<file path="config.mk">
export PLATFORM = asap7
export DESIGN_NAME = serial_byte_receiver
export DESIGN_NICKNAME = d
export VERILOG_FILES = /design/src/rtl/serial_byte_receiver.sv
export SDC_FILE = /design/constraint.sdc
export NUM_CORES = 1
export LEC_CHECK = 0
export ABC_AREA = 1
export ABC_CLOCK_PERIOD_IN_PS = 295
export BUFFER_PORTS_ARGS = -buffer_cell BUFx3_ASAP7_75t_R
export CAP_MARGIN = 5
export CORE_MARGIN = 2.5
export CORE_UTILIZATION = 55
export CORNER = TC
export CTS_BUF_LIST = BUFx4_ASAP7_75t_R
export DETAILED_ROUTE_END_ITERATION = 8
export PLACE_DENSITY = 0.76
export SLEW_MARGIN = 10
export SYNTH_ARGS = -nofsm -noshare
export SYNTH_HDL_FRONTEND = slang
export SYNTH_SLANG_ARGS = --single-unit
</file>
<file path="constraint.sdc">
# times in ps, capacitances in fF
create_clock -name clk -period 295 [get_ports clk]
set_input_delay 0 -clock clk [delete_from_list [all_inputs] [get_ports clk]]
set_output_delay 0 -clock clk [all_outputs]
set_load 5 [all_outputs]
</file>
<file path="src/rtl/serial_byte_receiver.sv">
// Serial-to-parallel receiver for MSB-first or LSB-first shift-register streams with a valid/ready word port.
// Optional even-parity bit per frame when SR_RX_PARITY_EN is defined (adds PAR state and parity_err port).
module serial_byte_receiver #(
  parameter int WIDTH = 8
) (
  input  logic             clk,
  input  logic             rst,
  input  logic             serial_in,
  input  logic             in_valid,
  input  logic             start,
  input  logic             lsb_first,
  output logic [WIDTH-1:0] parallel_out,
  output logic             out_valid,
  input  logic             out_ready,
  output logic             overrun,
`ifdef SR_RX_PARITY_EN
  output logic             parity_err,
`endif
  output logic             busy
);

  localparam int CNT_W = $clog2(WIDTH + 1);

`ifdef SR_RX_PARITY_EN
  typedef enum logic [1:0] {IDLE, RECV, PAR} state_t;
`else
  typedef enum logic [1:0] {IDLE, RECV} state_t;
`endif

  state_t             state;
  logic [CNT_W-1:0]   bit_cnt;
  logic               frame_lsb;
  logic [WIDTH-1:0]   shreg;
  logic [WIDTH-1:0]   shifted;
  logic               lsb_eff;
  logic               last_data;
  logic               frame_done;
  logic [WIDTH-1:0]   done_word;
  logic               accept;

  // MSB-first sources push into the LSB; LSB-first sources push into the MSB.
  function automatic logic [WIDTH-1:0] shift_in(input logic [WIDTH-1:0] cur,
                                                input logic b, input logic lsb);
    if (lsb) return {b, cur[WIDTH-1:1]};
    else     return {cur[WIDTH-2:0], b};
  endfunction

  always_comb begin
    lsb_eff    = (start || state == IDLE) ? lsb_first : frame_lsb;
    shifted    = shift_in(shreg, serial_in, lsb_eff);
    last_data  = (state == RECV) && (bit_cnt == CNT_W'(WIDTH - 1));
    frame_done = 1'b0;
    done_word  = shifted;
`ifdef SR_RX_PARITY_EN
    frame_done = in_valid && !start && (state == PAR);
    done_word  = shreg;
`else
    frame_done = in_valid && !start && last_data;
`endif
    accept = !out_valid || out_ready;
  end

  always_ff @(posedge clk) begin
    if (rst) begin
      state        <= IDLE;
      bit_cnt      <= '0;
      frame_lsb    <= 1'b0;
      parallel_out <= '0;
      out_valid    <= 1'b0;
      overrun      <= 1'b0;
      busy         <= 1'b0;
`ifdef SR_RX_PARITY_EN
      parity_err   <= 1'b0;
`endif
    end else begin
`ifdef SR_RX_PARITY_EN
      parity_err <= 1'b0;
`endif
      // A start with in_valid always opens a fresh frame, silently abandoning any partial one.
      if (in_valid) begin
        if (start) begin
          shreg     <= shifted;
          bit_cnt   <= CNT_W'(1);
          frame_lsb <= lsb_first;
          state     <= RECV;
          busy      <= 1'b1;
        end else begin
          case (state)
            RECV: begin
              shreg   <= shifted;
              bit_cnt <= bit_cnt + CNT_W'(1);
              if (last_data) begin
`ifdef SR_RX_PARITY_EN
                state <= PAR;
`else
                state   <= IDLE;
                busy    <= 1'b0;
                bit_cnt <= '0;
`endif
              end
            end
`ifdef SR_RX_PARITY_EN
            PAR: begin
              state   <= IDLE;
              busy    <= 1'b0;
              bit_cnt <= '0;
            end
`endif
            default: ;
          endcase
        end
      end

      // Output port: load when free or being drained this edge, otherwise drop and flag.
      if (frame_done) begin
        if (accept) begin
          parallel_out <= done_word;
          out_valid    <= 1'b1;
`ifdef SR_RX_PARITY_EN
          parity_err   <= ^shreg ^ serial_in;
`endif
        end else begin
          overrun <= 1'b1;
        end
      end else if (out_valid && out_ready) begin
        out_valid <= 1'b0;
      end
    end
  end

endmodule

</file>
Yosys cells after proc, flatten, opt, wreduce, memory -nomap -nowiden:

Index checks and enable logic that the tools add are counted.

* equal/unequal tests: 3
* add/sub/neg operators: 1
* mux-type cells: 16
* reductions and logical operators: 19
* bitwise logic cells: 2

Operators with widths (count)
* $mux W8: 3
* $mux W4: 3
* $reduce_and A2 Y1: 5
* $mux W1: 7
* $mux W2: 3
* $reduce_and A3 Y1: 2
* $reduce_bool A2 Y1: 3
* $add A4 B1 Y4 const B: 1
* $eq A4 B3 Y1 const B: 1
* $logic_and A1 B1 Y1: 4
* $eq A2 B1 Y1 const B: 1
* $logic_not A1 Y1: 2
* $logic_not A2 Y1: 1
* $logic_or A1 B1 Y1: 2
* $ne A2 B1 Y1 const B: 1
* $not A1 Y1: 2

* logic and storage cells: 49
* input port bits: 7
* bits in registers: 26

Depth between registers and ports, before layout:

Gate-level depths: netlist of the first run.

* depth after elaboration: 6
* mapped depth: 7

Worst setup path before layout of the first run:

OpenSTA, ideal clock, no wires.

* path type: register to register
* start: register bit_cnt[0]
* end: register parallel_out[0]
* setup slack: 70.4 ps
* period minus slack after synthesis: 224.6 ps
* library setup time: 20.6 ps
* stages on the path, launching flop included: 7
* data arrival time: 204.0 ps
* path buffers: 0
* cell sequence: DFFHQNx1 NOR2x2 NAND2x1 NOR2x2 NAND2x2 NOR2x1 NOR2x1

* longest elaborated chain between the ends: 4

Ends and longest elaborated chain
* start, declared: RTL line 31 `logic [CNT_W-1:0] bit_cnt;`
* start signal, assigned: RTL line 91 `bit_cnt <= bit_cnt + CNT_W'(1);`
* $eq A4 B3 Y1: RTL line 51 `last_data = (state == RECV) && (bit_cnt == CNT_W'(WIDTH - 1));`
* $logic_and A1 B1 Y1: RTL line 51
* $logic_and A1 B1 Y1: RTL line 58 `frame_done = in_valid && !start && last_data;`
* $reduce_and A2 Y1 (no source line)
* end signal, assigned: RTL line 117 `parallel_out <= done_word;`
* end, declared: RTL line 12 `output logic [WIDTH-1:0] parallel_out,`

Every way passes these cells.
A chain may end at the register's enable or synchronous reset.

==> run_results.csv, run 1 <==
group,metric,value,unit
synthesis,synth.largest_area_cell,"DFFHQNx1",
routing,dr.pass1.iters,2,
cts,clk_path_buf_depth,2,
floorplanning,initial_core_util,57.67,%
timing,fin_setup_tns,0,ps
routing,via_per_inst,5.427,
synthesis,ys_ff_latch,24,
routing,drt_iter0_markers,14,
worst_setup_path,crit_fanout,8,
timing,whs,0.1710,ps
cts,cts.sinks,24,
placed_design,routabilityCongestion,0.4566,
global_routing,grt_max_degree,17,
floorplanning,die_x,10.89,um
worst_setup_path,path_buf_inv,0,
global_routing,grtUsageTotal,3.361,%
worst_setup_path,path_depth,6,
worst_setup_path,path_class,"flop to flop",
floorplanning,coreArea,33.07,sq um
global_routing,grt_pass1_vias,1203,
placed_design,place.detailed.hpwl,250.2,um
cts,cts_setup_buffers,0,
synthesis,ys_top_cells_by_area,"DFFHQNx1 (37%), NOR2x1 (18%), AOI21x1 (11%)",
layout,num-fill-cells,191,
timing,worst_slack,48.26,ps
cts,cts-root-buf,"BUFx4",
global_routing,grt_pass1_wl,542,um
worst_hold_path,holdPathStages,4,
layout,drive_gt1_share,25.95,%
timing,rsz0062_at_grt,"no",
timing,clock-skew-final,2.815,ps
worst_setup_path,critPathCaptureType,"flop",
layout,antennaDiodeCount,0,
routing,ant_nets,0,
synthesis,ys_seq_area_share,36.70,%
cts,htree_levels,1,
synthesis,synth_area_per_cell,0.1207,sq um
worst_setup_path,cp-start-kind,"flop",
routing,finalWirelength,308,um
power,p_per_area,10230,nW/um^2
routing,num_vias,1232,
synthesis,syn_inst,158,
synthesis,synth_nets,165,
cts,cts_tree,"built",
synthesis,synth_common_cells,"NOR2x1 (40), INVx1 (29), DFFHQNx1 (24), AOI21x1 (18), OAI21x1 (12)",
worst_setup_path,critPathRequiredTime,337,ps
timing,worst_pin_slew,128.3,ps
synthesis,ys.flop_type,"DFFHQNx1",
placed_design,pre_cts_ws,45.77,ps
worst_setup_path,slowest_stage,"DFFHQNx1",
placed_design,io_buffers,17,
cts,path_clk_slew,26,ps
cts,cts_buffers,3,
floorplanning,die_h,10.89,um
timing,hold_violations,0,
worst_hold_path,hp-class,"primary input to flop",
cts,post_cts_resized,0,
timing,fin_crit_sh,83.64,%
worst_setup_path,cp.arrival,289,ps
layout,utilization,67.86,%
synthesis,yosysWarnings,1,
worst_setup_path,cp_slowest_stage_delay,83,ps
synthesis,synth_area,19.07,sq um
run,maxCapViolCount,0,
timing,max_slew_margin,59.92,%
timing,final-setup-viol-count,0,
layout,finalNetCount,193,
synthesis,yosysUniqueCellTypes,17,
synthesis,yosysMostFrequentCell,"NOR2x1",
power,ir_drop,0.006725,V
run_status,status,"finished clean",
floorplanning,rows,21,
timing,maxSlewViolCount,0,
synthesis,synthArstFlopShare,0,%
timing,fmax,4.053,GHz
power,leakage,19.05,nW
worst_setup_path,path_cells,"NOR2x2, NAND2x2, NOR2x2, NAND2x2, NOR2x1, NOR2x1",
worst_setup_path,rr_worst_depth,6,
global_routing,grt-ovfl-total,0,
floorplanning,die_area,118.5,sq um
routing,routedWlPerCell,1.357,um
timing,post-route-min-period,246.7,ps
routing,drc,0,
layout,syn_to_final_growth,17.66,%
cts,clk_latency,54,ps
floorplanning,io_pins,18,
worst_setup_path,critPathTopFamily,"simple AND/OR/NAND/NOR gates",
synthesis,synth_top_area_share,36.70,%
==> worst reg2reg max path: stages, from the launching register on <==
cell      delay [ps]
DFFHQNx1          83
NOR2x2            37
NAND2x2           27
NOR2x2            19
NAND2x2           31
NOR2x1            25
NOR2x1            13
==> stage by stage <==
stage	cell area, sq um	std cells	total power [mW]
2_1_floorplan	19.07	158	0.1758
3_3_place_gp	21.35	213	0.1816
3_5_place_dp	21.35	213	0.1820
4_1_cts	22.44	227	0.2302
5_1_grt	22.44	227	0.2375
6_report	22.44	227	0.2295
==> state kept, by name (all words and copies together), names as in the netlist <==
register      count
overrun           1
parallel_out      8
frame_lsb         1
busy              1
shreg             8
out_valid         1
bit_cnt           4
==> power by group <==
| group | switching (mW) | internal, mW | leakage [nW] |
|---|---|---|---|
| clock network | 0.0298 | 0.0195 | 0.409 |
| registers | 0.00804 | 0.112 | 5.36 |
| logic | 0.0354 | 0.0247 | 13.3 |
==> path summary, 6_finish.rpt <==
path,startpoint,end,slack [ps]
max,busy,parallel_out[2],48
max reg2reg,busy,parallel_out[2],48
min,out_ready,out_valid,0.2
min reg2reg,parallel_out[5],parallel_out[5],68
==> per-layer routing <==
metal / wire length, um / global-route usage (%) / part of all wire, %
M5: 6 / 0.9134 / 1.9
M6: 0 / 0 / 0
M4: 25 / 1.462 / 8.1
M3: 133 / 5.928 / 43
M2: 142 / 8.078 / 46
M7: 0 / 0 / 0
==> cells by family after synthesis <==
kind of cell	count (synthesis)	share of synthesized area [%]
buffers and inverters	33	8.945
AND/OR/NAND/NOR	55	28.06
flip-flops	24	36.70
AO/OA/AOI/OAI	46	26.30
==> area by class of cell <==
type	instances	area, sq um	share of cell area (%)
repair buffers	27	2.216	9.877
inverters	29	1.268	5.653
multi-input cells	101	10.37	46.20
clock inverters	1	0.05832	0.2599
well taps	42	1.225	5.458
clock buffers	3	0.3062	1.365
flip-flops and latches	24	6.998	31.19
==> timing repair <==
| action | 4_1_cts | 5_1_grt |
|---|---|---|
| setup endpoints to repair | 0 | 0 |
| hold buffers | 10 | 0 |
| hold endpoints to repair | 11 | 0 |
==> cells in the final DEF (no fill, tap or decap), types with 2 or more instances in the layout <==
cell type	n
OA21x2	6
DFFHQNx1	24
OAI21x1	12
AO21x1	8
BUFx3	17
BUFx4	3
INVx1	29
NAND2x1	4
BUFx2	10
NOR2x2	5
NAND2x2	2
AOI21x1	18
AO21x2	2
NOR2x1	40
No activity file was read; power rests on OpenSTA's default activity.
==> inputs of run 2 (changes only) <==
--- a/config.mk
+++ b/config.mk
@@ -6,7 +6,7 @@
 export NUM_CORES = 1
 export LEC_CHECK = 0
 export ABC_AREA = 1
-export ABC_CLOCK_PERIOD_IN_PS = 295
+export ABC_CLOCK_PERIOD_IN_PS = 252
 export BUFFER_PORTS_ARGS = -buffer_cell BUFx3_ASAP7_75t_R
 export CAP_MARGIN = 5
 export CORE_MARGIN = 2.5
==> constraint.sdc (replaced) <==
# times in ps, capacitances in fF
create_clock -name clk -period 252 [get_ports clk]
set_input_delay 0 -clock clk [delete_from_list [all_inputs] [get_ports clk]]
set_output_delay 0 -clock clk [all_outputs]
set_load 5 [all_outputs]
==> run 2 against run 1 <==
Effect of this change:
- total power is 17% higher
- non-clock buffer count up 4
- sequential share of layout area shrank 0.64 points
- critical path depth did not move
- clock skew up 0.52 ps
- cell area rose by 2.1%
- via count down 1.9%
- worst setup slack worse by 34 ps
- sequential power increased by 18%
- register-to-register slack got worse by 34 ps
- critical path type unchanged
- largest power group unchanged
- highest routed layer unchanged
==> run_results.csv, run 2 (same netlist as run 1, synthesis figures left out) <==
group,metric,value,unit
floorplanning,rows,21,
worst_hold_path,hp-class,"primary input to flop",
global_routing,grt_max_degree,17,
timing,maxSlewViolCount,0,
run,maxCapViolCount,0,
timing,worst_slack,13.87,ps
worst_setup_path,critPathCaptureType,"flop",
routing,dr.pass1.iters,2,
global_routing,grt-ovfl-total,0,
placed_design,place.detailed.hpwl,241.1,um
cts,clk_latency,54,ps
timing,fin_crit_sh,94.49,%
worst_setup_path,cp_slowest_stage_delay,78,ps
timing,rsz0062_at_grt,"no",
placed_design,pre_cts_ws,14.65,ps
layout,final_common_cell,"NOR2x1",
cts,cts_tree,"built",
worst_setup_path,slowest_stage,"DFFHQNx1",
placed_design,dp_cells,217,
routing,drc,0,
layout,syn_to_final_growth,20.10,%
worst_setup_path,path_cells,"NOR2x1, NAND2x1, AOI21x1, NOR2x1, NOR2x1, NOR2x1",
worst_setup_path,crit_fanout,8,
layout,finalNetCount,197,
cts,cts_buffers,3,
cts,clk_path_buf_depth,2,
routing,routedWlPerCell,1.264,um
routing,finalWirelength,292,um
cts,htree_levels,1,
floorplanning,die_h,10.89,um
floorplanning,die_area,118.5,sq um
run_status,status,"finished clean",
cts,path_clk_slew,25,ps
timing,post-route-min-period,238.1,ps
timing,max_slew_margin,62.01,%
floorplanning,initial_core_util,57.67,%
worst_setup_path,cp-start-kind,"flop",
timing,fmax,4.199,GHz
timing,final-setup-viol-count,0,
power,p_per_area,11770,nW/um^2
cts,cts.sinks,24,
layout,drive_gt1_share,27.51,%
timing,worst_pin_slew,121.6,ps
global_routing,grtUsageTotal,3.187,%
power,leakage,19.74,nW
power,ir_drop,0.007584,V
worst_setup_path,critPathRequiredTime,293,ps
routing,via_per_inst,5.234,
routing,drt_iter0_markers,8,
cts,post_cts_resized,0,
layout,fin_cells,231,
layout,antennaDiodeCount,0,
layout,top_regs,"parallel_out x8, shreg x8, bit_cnt x4",
timing,fin_setup_tns,0,ps
placed_design,io_buffers,17,
worst_setup_path,path_common_cell,"NOR2x1",
global_routing,grt_pass1_vias,1148,
timing,hold_violations,0,
cts,cts_setup_buffers,0,
layout,mostFrequentLayoutCells,"NOR2x1 (40), INVx1 (29), DFFHQNx1 (24)",
cts,cts-root-buf,"BUFx4",
floorplanning,io_pins,18,
placed_design,routabilityCongestion,0.4556,
worst_setup_path,path_class,"flop to flop",
floorplanning,coreArea,33.07,sq um
worst_setup_path,cp.arrival,279,ps
routing,num_vias,1209,
floorplanning,die_x,10.89,um
global_routing,grt_pass1_wl,505,um
timing,clock-skew-final,3.330,ps
routing,ant_nets,0,
-- run 2: changes by cell type in the layout (fill, tap and decap cells not counted), sizes merged --
cell,previous run,this run
BUF,30,34
-- run 2: per-layer routing --
layer,GRT usage [%],up-vias,routed length [um]
M1,-,550,-
M2,7.340,607,133
M3,5.651,43,125
M4,1.528,9,26
M5,1.049,0,7
M6,0,0,0
M7,0,-,0
-- run 2: layout make-up --
class                           instances  area (sq um)
Tap cell                               42         1.225
Inverter                               29         1.268
Multi-Input combinational cell        101         10.37
Fill cell                             188         10.16
Clock inverter                          1       0.05832
Clock buffer                            3        0.3062
Timing Repair Buffer                   31         2.683
Sequential cell                        24         6.998
-- run 2: worst max-delay path: cells and delay by family (launching register included) --
kind / cells / cell delay (ps)
AO/OA/AOI/OAI: 1 / 21
flip-flops: 1 / 78
AND/OR/NAND/NOR: 5 / 124
-- run 2: power breakdown --
group / switching, mW / internal (mW) / leakage, nW / total (mW)
Combinational: 0.0421 / 0.0312 / 14.0 / 0.0733
Sequential: 0.00921 / 0.131 / 5.36 / 0.141
Clock: 0.0331 / 0.0227 / 0.409 / 0.0559
Total: 0.0844 / 0.185 / 19.7 / 0.270
-- run 2: final timing paths --
check                  start         endpoint  slack, ps  cells past startpoint
min reg2reg  parallel_out[3]  parallel_out[3]         68                      3
min                out_ready        out_valid        0.7                      4
max                     busy  parallel_out[5]         14                      6
max reg2reg             busy  parallel_out[5]         14                      6
-- run 2: timing repair --
item / in CTS / in global routing
endpoints found under the hold margin: 11 / 0
endpoints found under the setup margin: 0 / 0
hold buffers: 10 / 0
-- run 2: metrics by stage --
step	area (sq um)	total power [mW]	util, %	hold WS [ps]
detailed placement	21.81	0.2157	65.96	20.59
global placement	21.81	0.2150	65.96	19.31
floorplan	19.07	0.2058	-	10.84
finish	22.91	0.2696	69.27	0.6518
global route	22.91	0.2790	69.27	1.867
CTS	22.91	0.2712	69.27	0.6786
==> inputs of run 3 (changes only) <==
--- a/config.mk
+++ b/config.mk
@@ -7,14 +7,15 @@
 export LEC_CHECK = 0
 export ABC_AREA = 1
 export ABC_CLOCK_PERIOD_IN_PS = 252
-export BUFFER_PORTS_ARGS = -buffer_cell BUFx3_ASAP7_75t_R
 export CAP_MARGIN = 5
 export CORE_MARGIN = 2.5
 export CORE_UTILIZATION = 55
 export CORNER = TC
 export CTS_BUF_LIST = BUFx4_ASAP7_75t_R
 export DETAILED_ROUTE_END_ITERATION = 8
-export PLACE_DENSITY = 0.76
+export DONT_BUFFER_PORTS = 1
+export GPL_ROUTABILITY_DRIVEN = 0
+export PLACE_DENSITY = 0.71
 export SLEW_MARGIN = 10
 export SYNTH_ARGS = -nofsm -noshare
 export SYNTH_HDL_FRONTEND = slang
==> run 3 against run 2 <==
Effect of this change:
- first-iteration DRC count increased to 2.8 times the previous value
- critical path depth unchanged
- routed wire length grew 8.9%
- hold slack better by 0.93 ps
- die area unchanged
- largest cell class unchanged
==> run_results.csv, run 3 (same netlist as run 1, synthesis figures left out) <==
group,metric,value,unit
placed_design,place.detailed.hpwl,251.1,um
timing,maxSlewViolCount,0,
routing,num_vias,1225,
run_status,status,"finished clean",
power,leakage,17.20,nW
layout,fin_cells,217,
cts,cts-root-buf,"BUFx4",
global_routing,grt_pass1_vias,1135,
worst_setup_path,critPathCaptureType,"flop",
cts,cts.sinks,24,
worst_hold_path,hold_start,"rst",
timing,worst_pin_slew,130.8,ps
worst_setup_path,path_class,"flop to flop",
timing,fin_setup_tns,0,ps
routing,wl_m3,139,um
worst_hold_path,min_to,"bit_cnt[1]",
layout,mostFrequentLayoutCells,"NOR2x1 (40), INVx1 (29), DFFHQNx1 (23)",
worst_setup_path,worstReg2RegStart,"busy",
worst_setup_path,critPathRequiredTime,305,ps
timing,fin_crit_sh,94.32,%
worst_setup_path,cp-start-kind,"flop",
timing,clock-skew-final,2.394,ps
routing,m2_length,136,um
floorplanning,coreArea,33.07,sq um
routing,ant_nets,0,
routing,finalWirelength,318,um
placed_design,dp_cells,197,
cts,cts_tree,"built",
worst_hold_path,hp-class,"primary input to flop",
layout,top_regs,"parallel_out x8, shreg x8, bit_cnt x4",
cts,cts_buffers,3,
routing,routedWlPerCell,1.465,um
routing,via_per_inst,5.645,
power,p_per_area,12260,nW/um^2
cts,htree_levels,1,
routing,m4_length,30,um
floorplanning,die_area,118.5,sq um
timing,post-route-min-period,237.7,ps
timing,max_slew_margin,59.11,%
floorplanning,die_x,10.89,um
routing,dr.pass1.iters,2,
worst_setup_path,rr_worst_depth,6,
global_routing,grt_pass1_wl,536,um
global_routing,grtUsageTotal,3.377,%
global_routing,grt_max_degree,17,
worst_setup_path,cp.arrival,291,ps
cts,clk_latency,53,ps
global_routing,grt-ovfl-total,0,
worst_setup_path,r2r-end,"shreg[0]",
floorplanning,initial_core_util,57.67,%
timing,hold_violations,0,
cts,clk_path_buf_depth,2,
layout,drive_gt1_share,23.43,%
layout,syn_to_final_growth,13.38,%
timing,rsz0062_at_grt,"no",
worst_setup_path,r2r_slack,14,ps
power,ir_drop,0.006781,V
placed_design,io_buffers,0,
run,maxCapViolCount,0,
timing,whs,1.586,ps
layout,final_common_cell,"NOR2x1",
timing,fmax,4.207,GHz
timing,final-setup-viol-count,0,
worst_setup_path,crit_fanout,16,
floorplanning,io_pins,18,
routing,drt_iter0_markers,22,
layout,finalNetCount,184,
cts,path_clk_slew,24,ps
floorplanning,rows,21,
layout,antennaDiodeCount,0,
worst_hold_path,holdPathStages,4,
routing,drc,0,
floorplanning,die_h,10.89,um
-- run 3: changes by cell type in the layout (fill, tap and decap cells not counted), sizes merged --
cell,before,now
BUF,34,21
INV,30,29
-- run 3: worst max path at each step --
| stage | from | end | slack (ps) |
|---|---|---|---|
| global placement | busy | parallel_out[0] | 10 |
| floorplan | bit_cnt[0] | parallel_out[0] | 27 |
| global route | busy | shreg[0] | 9 |
| CTS | busy | shreg[0] | 4 |
| finish | busy | shreg[0] | 14 |
| detailed placement | busy | parallel_out[7] | 7 |
-- run 3: through the flow --
stage	total power, mW	worst slack (ps)	utilization, %	instance area (sq um)
CTS	0.2656	4.475	64.99	21.49
floorplan	0.2058	27.38	-	19.07
global route	0.2739	8.741	65.39	21.62
finish	0.2650	14.32	65.39	21.62
detailed placement	0.2094	6.750	60.32	19.95
global placement	0.2088	10.47	60.32	19.95
-- run 3: critical path: stages, from the launching register on --
cell      delay (ps)
DFFHQNx2          80
NOR2x2            29
NOR2x2            23
NOR2x2            40
NOR2x1            19
AO21x1            24
BUFx2             19
-- run 3: routing by layer --
layer | global-route usage (%) | part of all wire (%) | vias up
M7 | 0 | 0 | -
M6 | 0 | 0 | 0
M5 | 1.083 | 3.5 | 0
M4 | 1.395 | 9.4 | 13
M3 | 5.979 | 44 | 57
M2 | 8.007 | 43 | 632
M1 | - | - | 523
-- run 3: area by class of cell --
class	instances	area (sq um)
Clock buffer	3	0.3062
Sequential cell	24	7.013
Timing Repair Buffer	18	1.327
Tap cell	42	1.225
Fill cell	180	11.45
Multi-Input combinational cell	101	10.48
Inverter	29	1.268
-- run 3: repair_timing --
item	in CTS	in global routing
setup buffers	0	0
resized for setup	0	3
hold buffers	17	0
endpoints found under the setup margin	0	9
hold endpoints to repair	24	0
-- run 3: power breakdown --
part	internal [mW]	switching, mW
logic	0.0290	0.0414
clock network	0.0218	0.0322
registers	0.131	0.00923
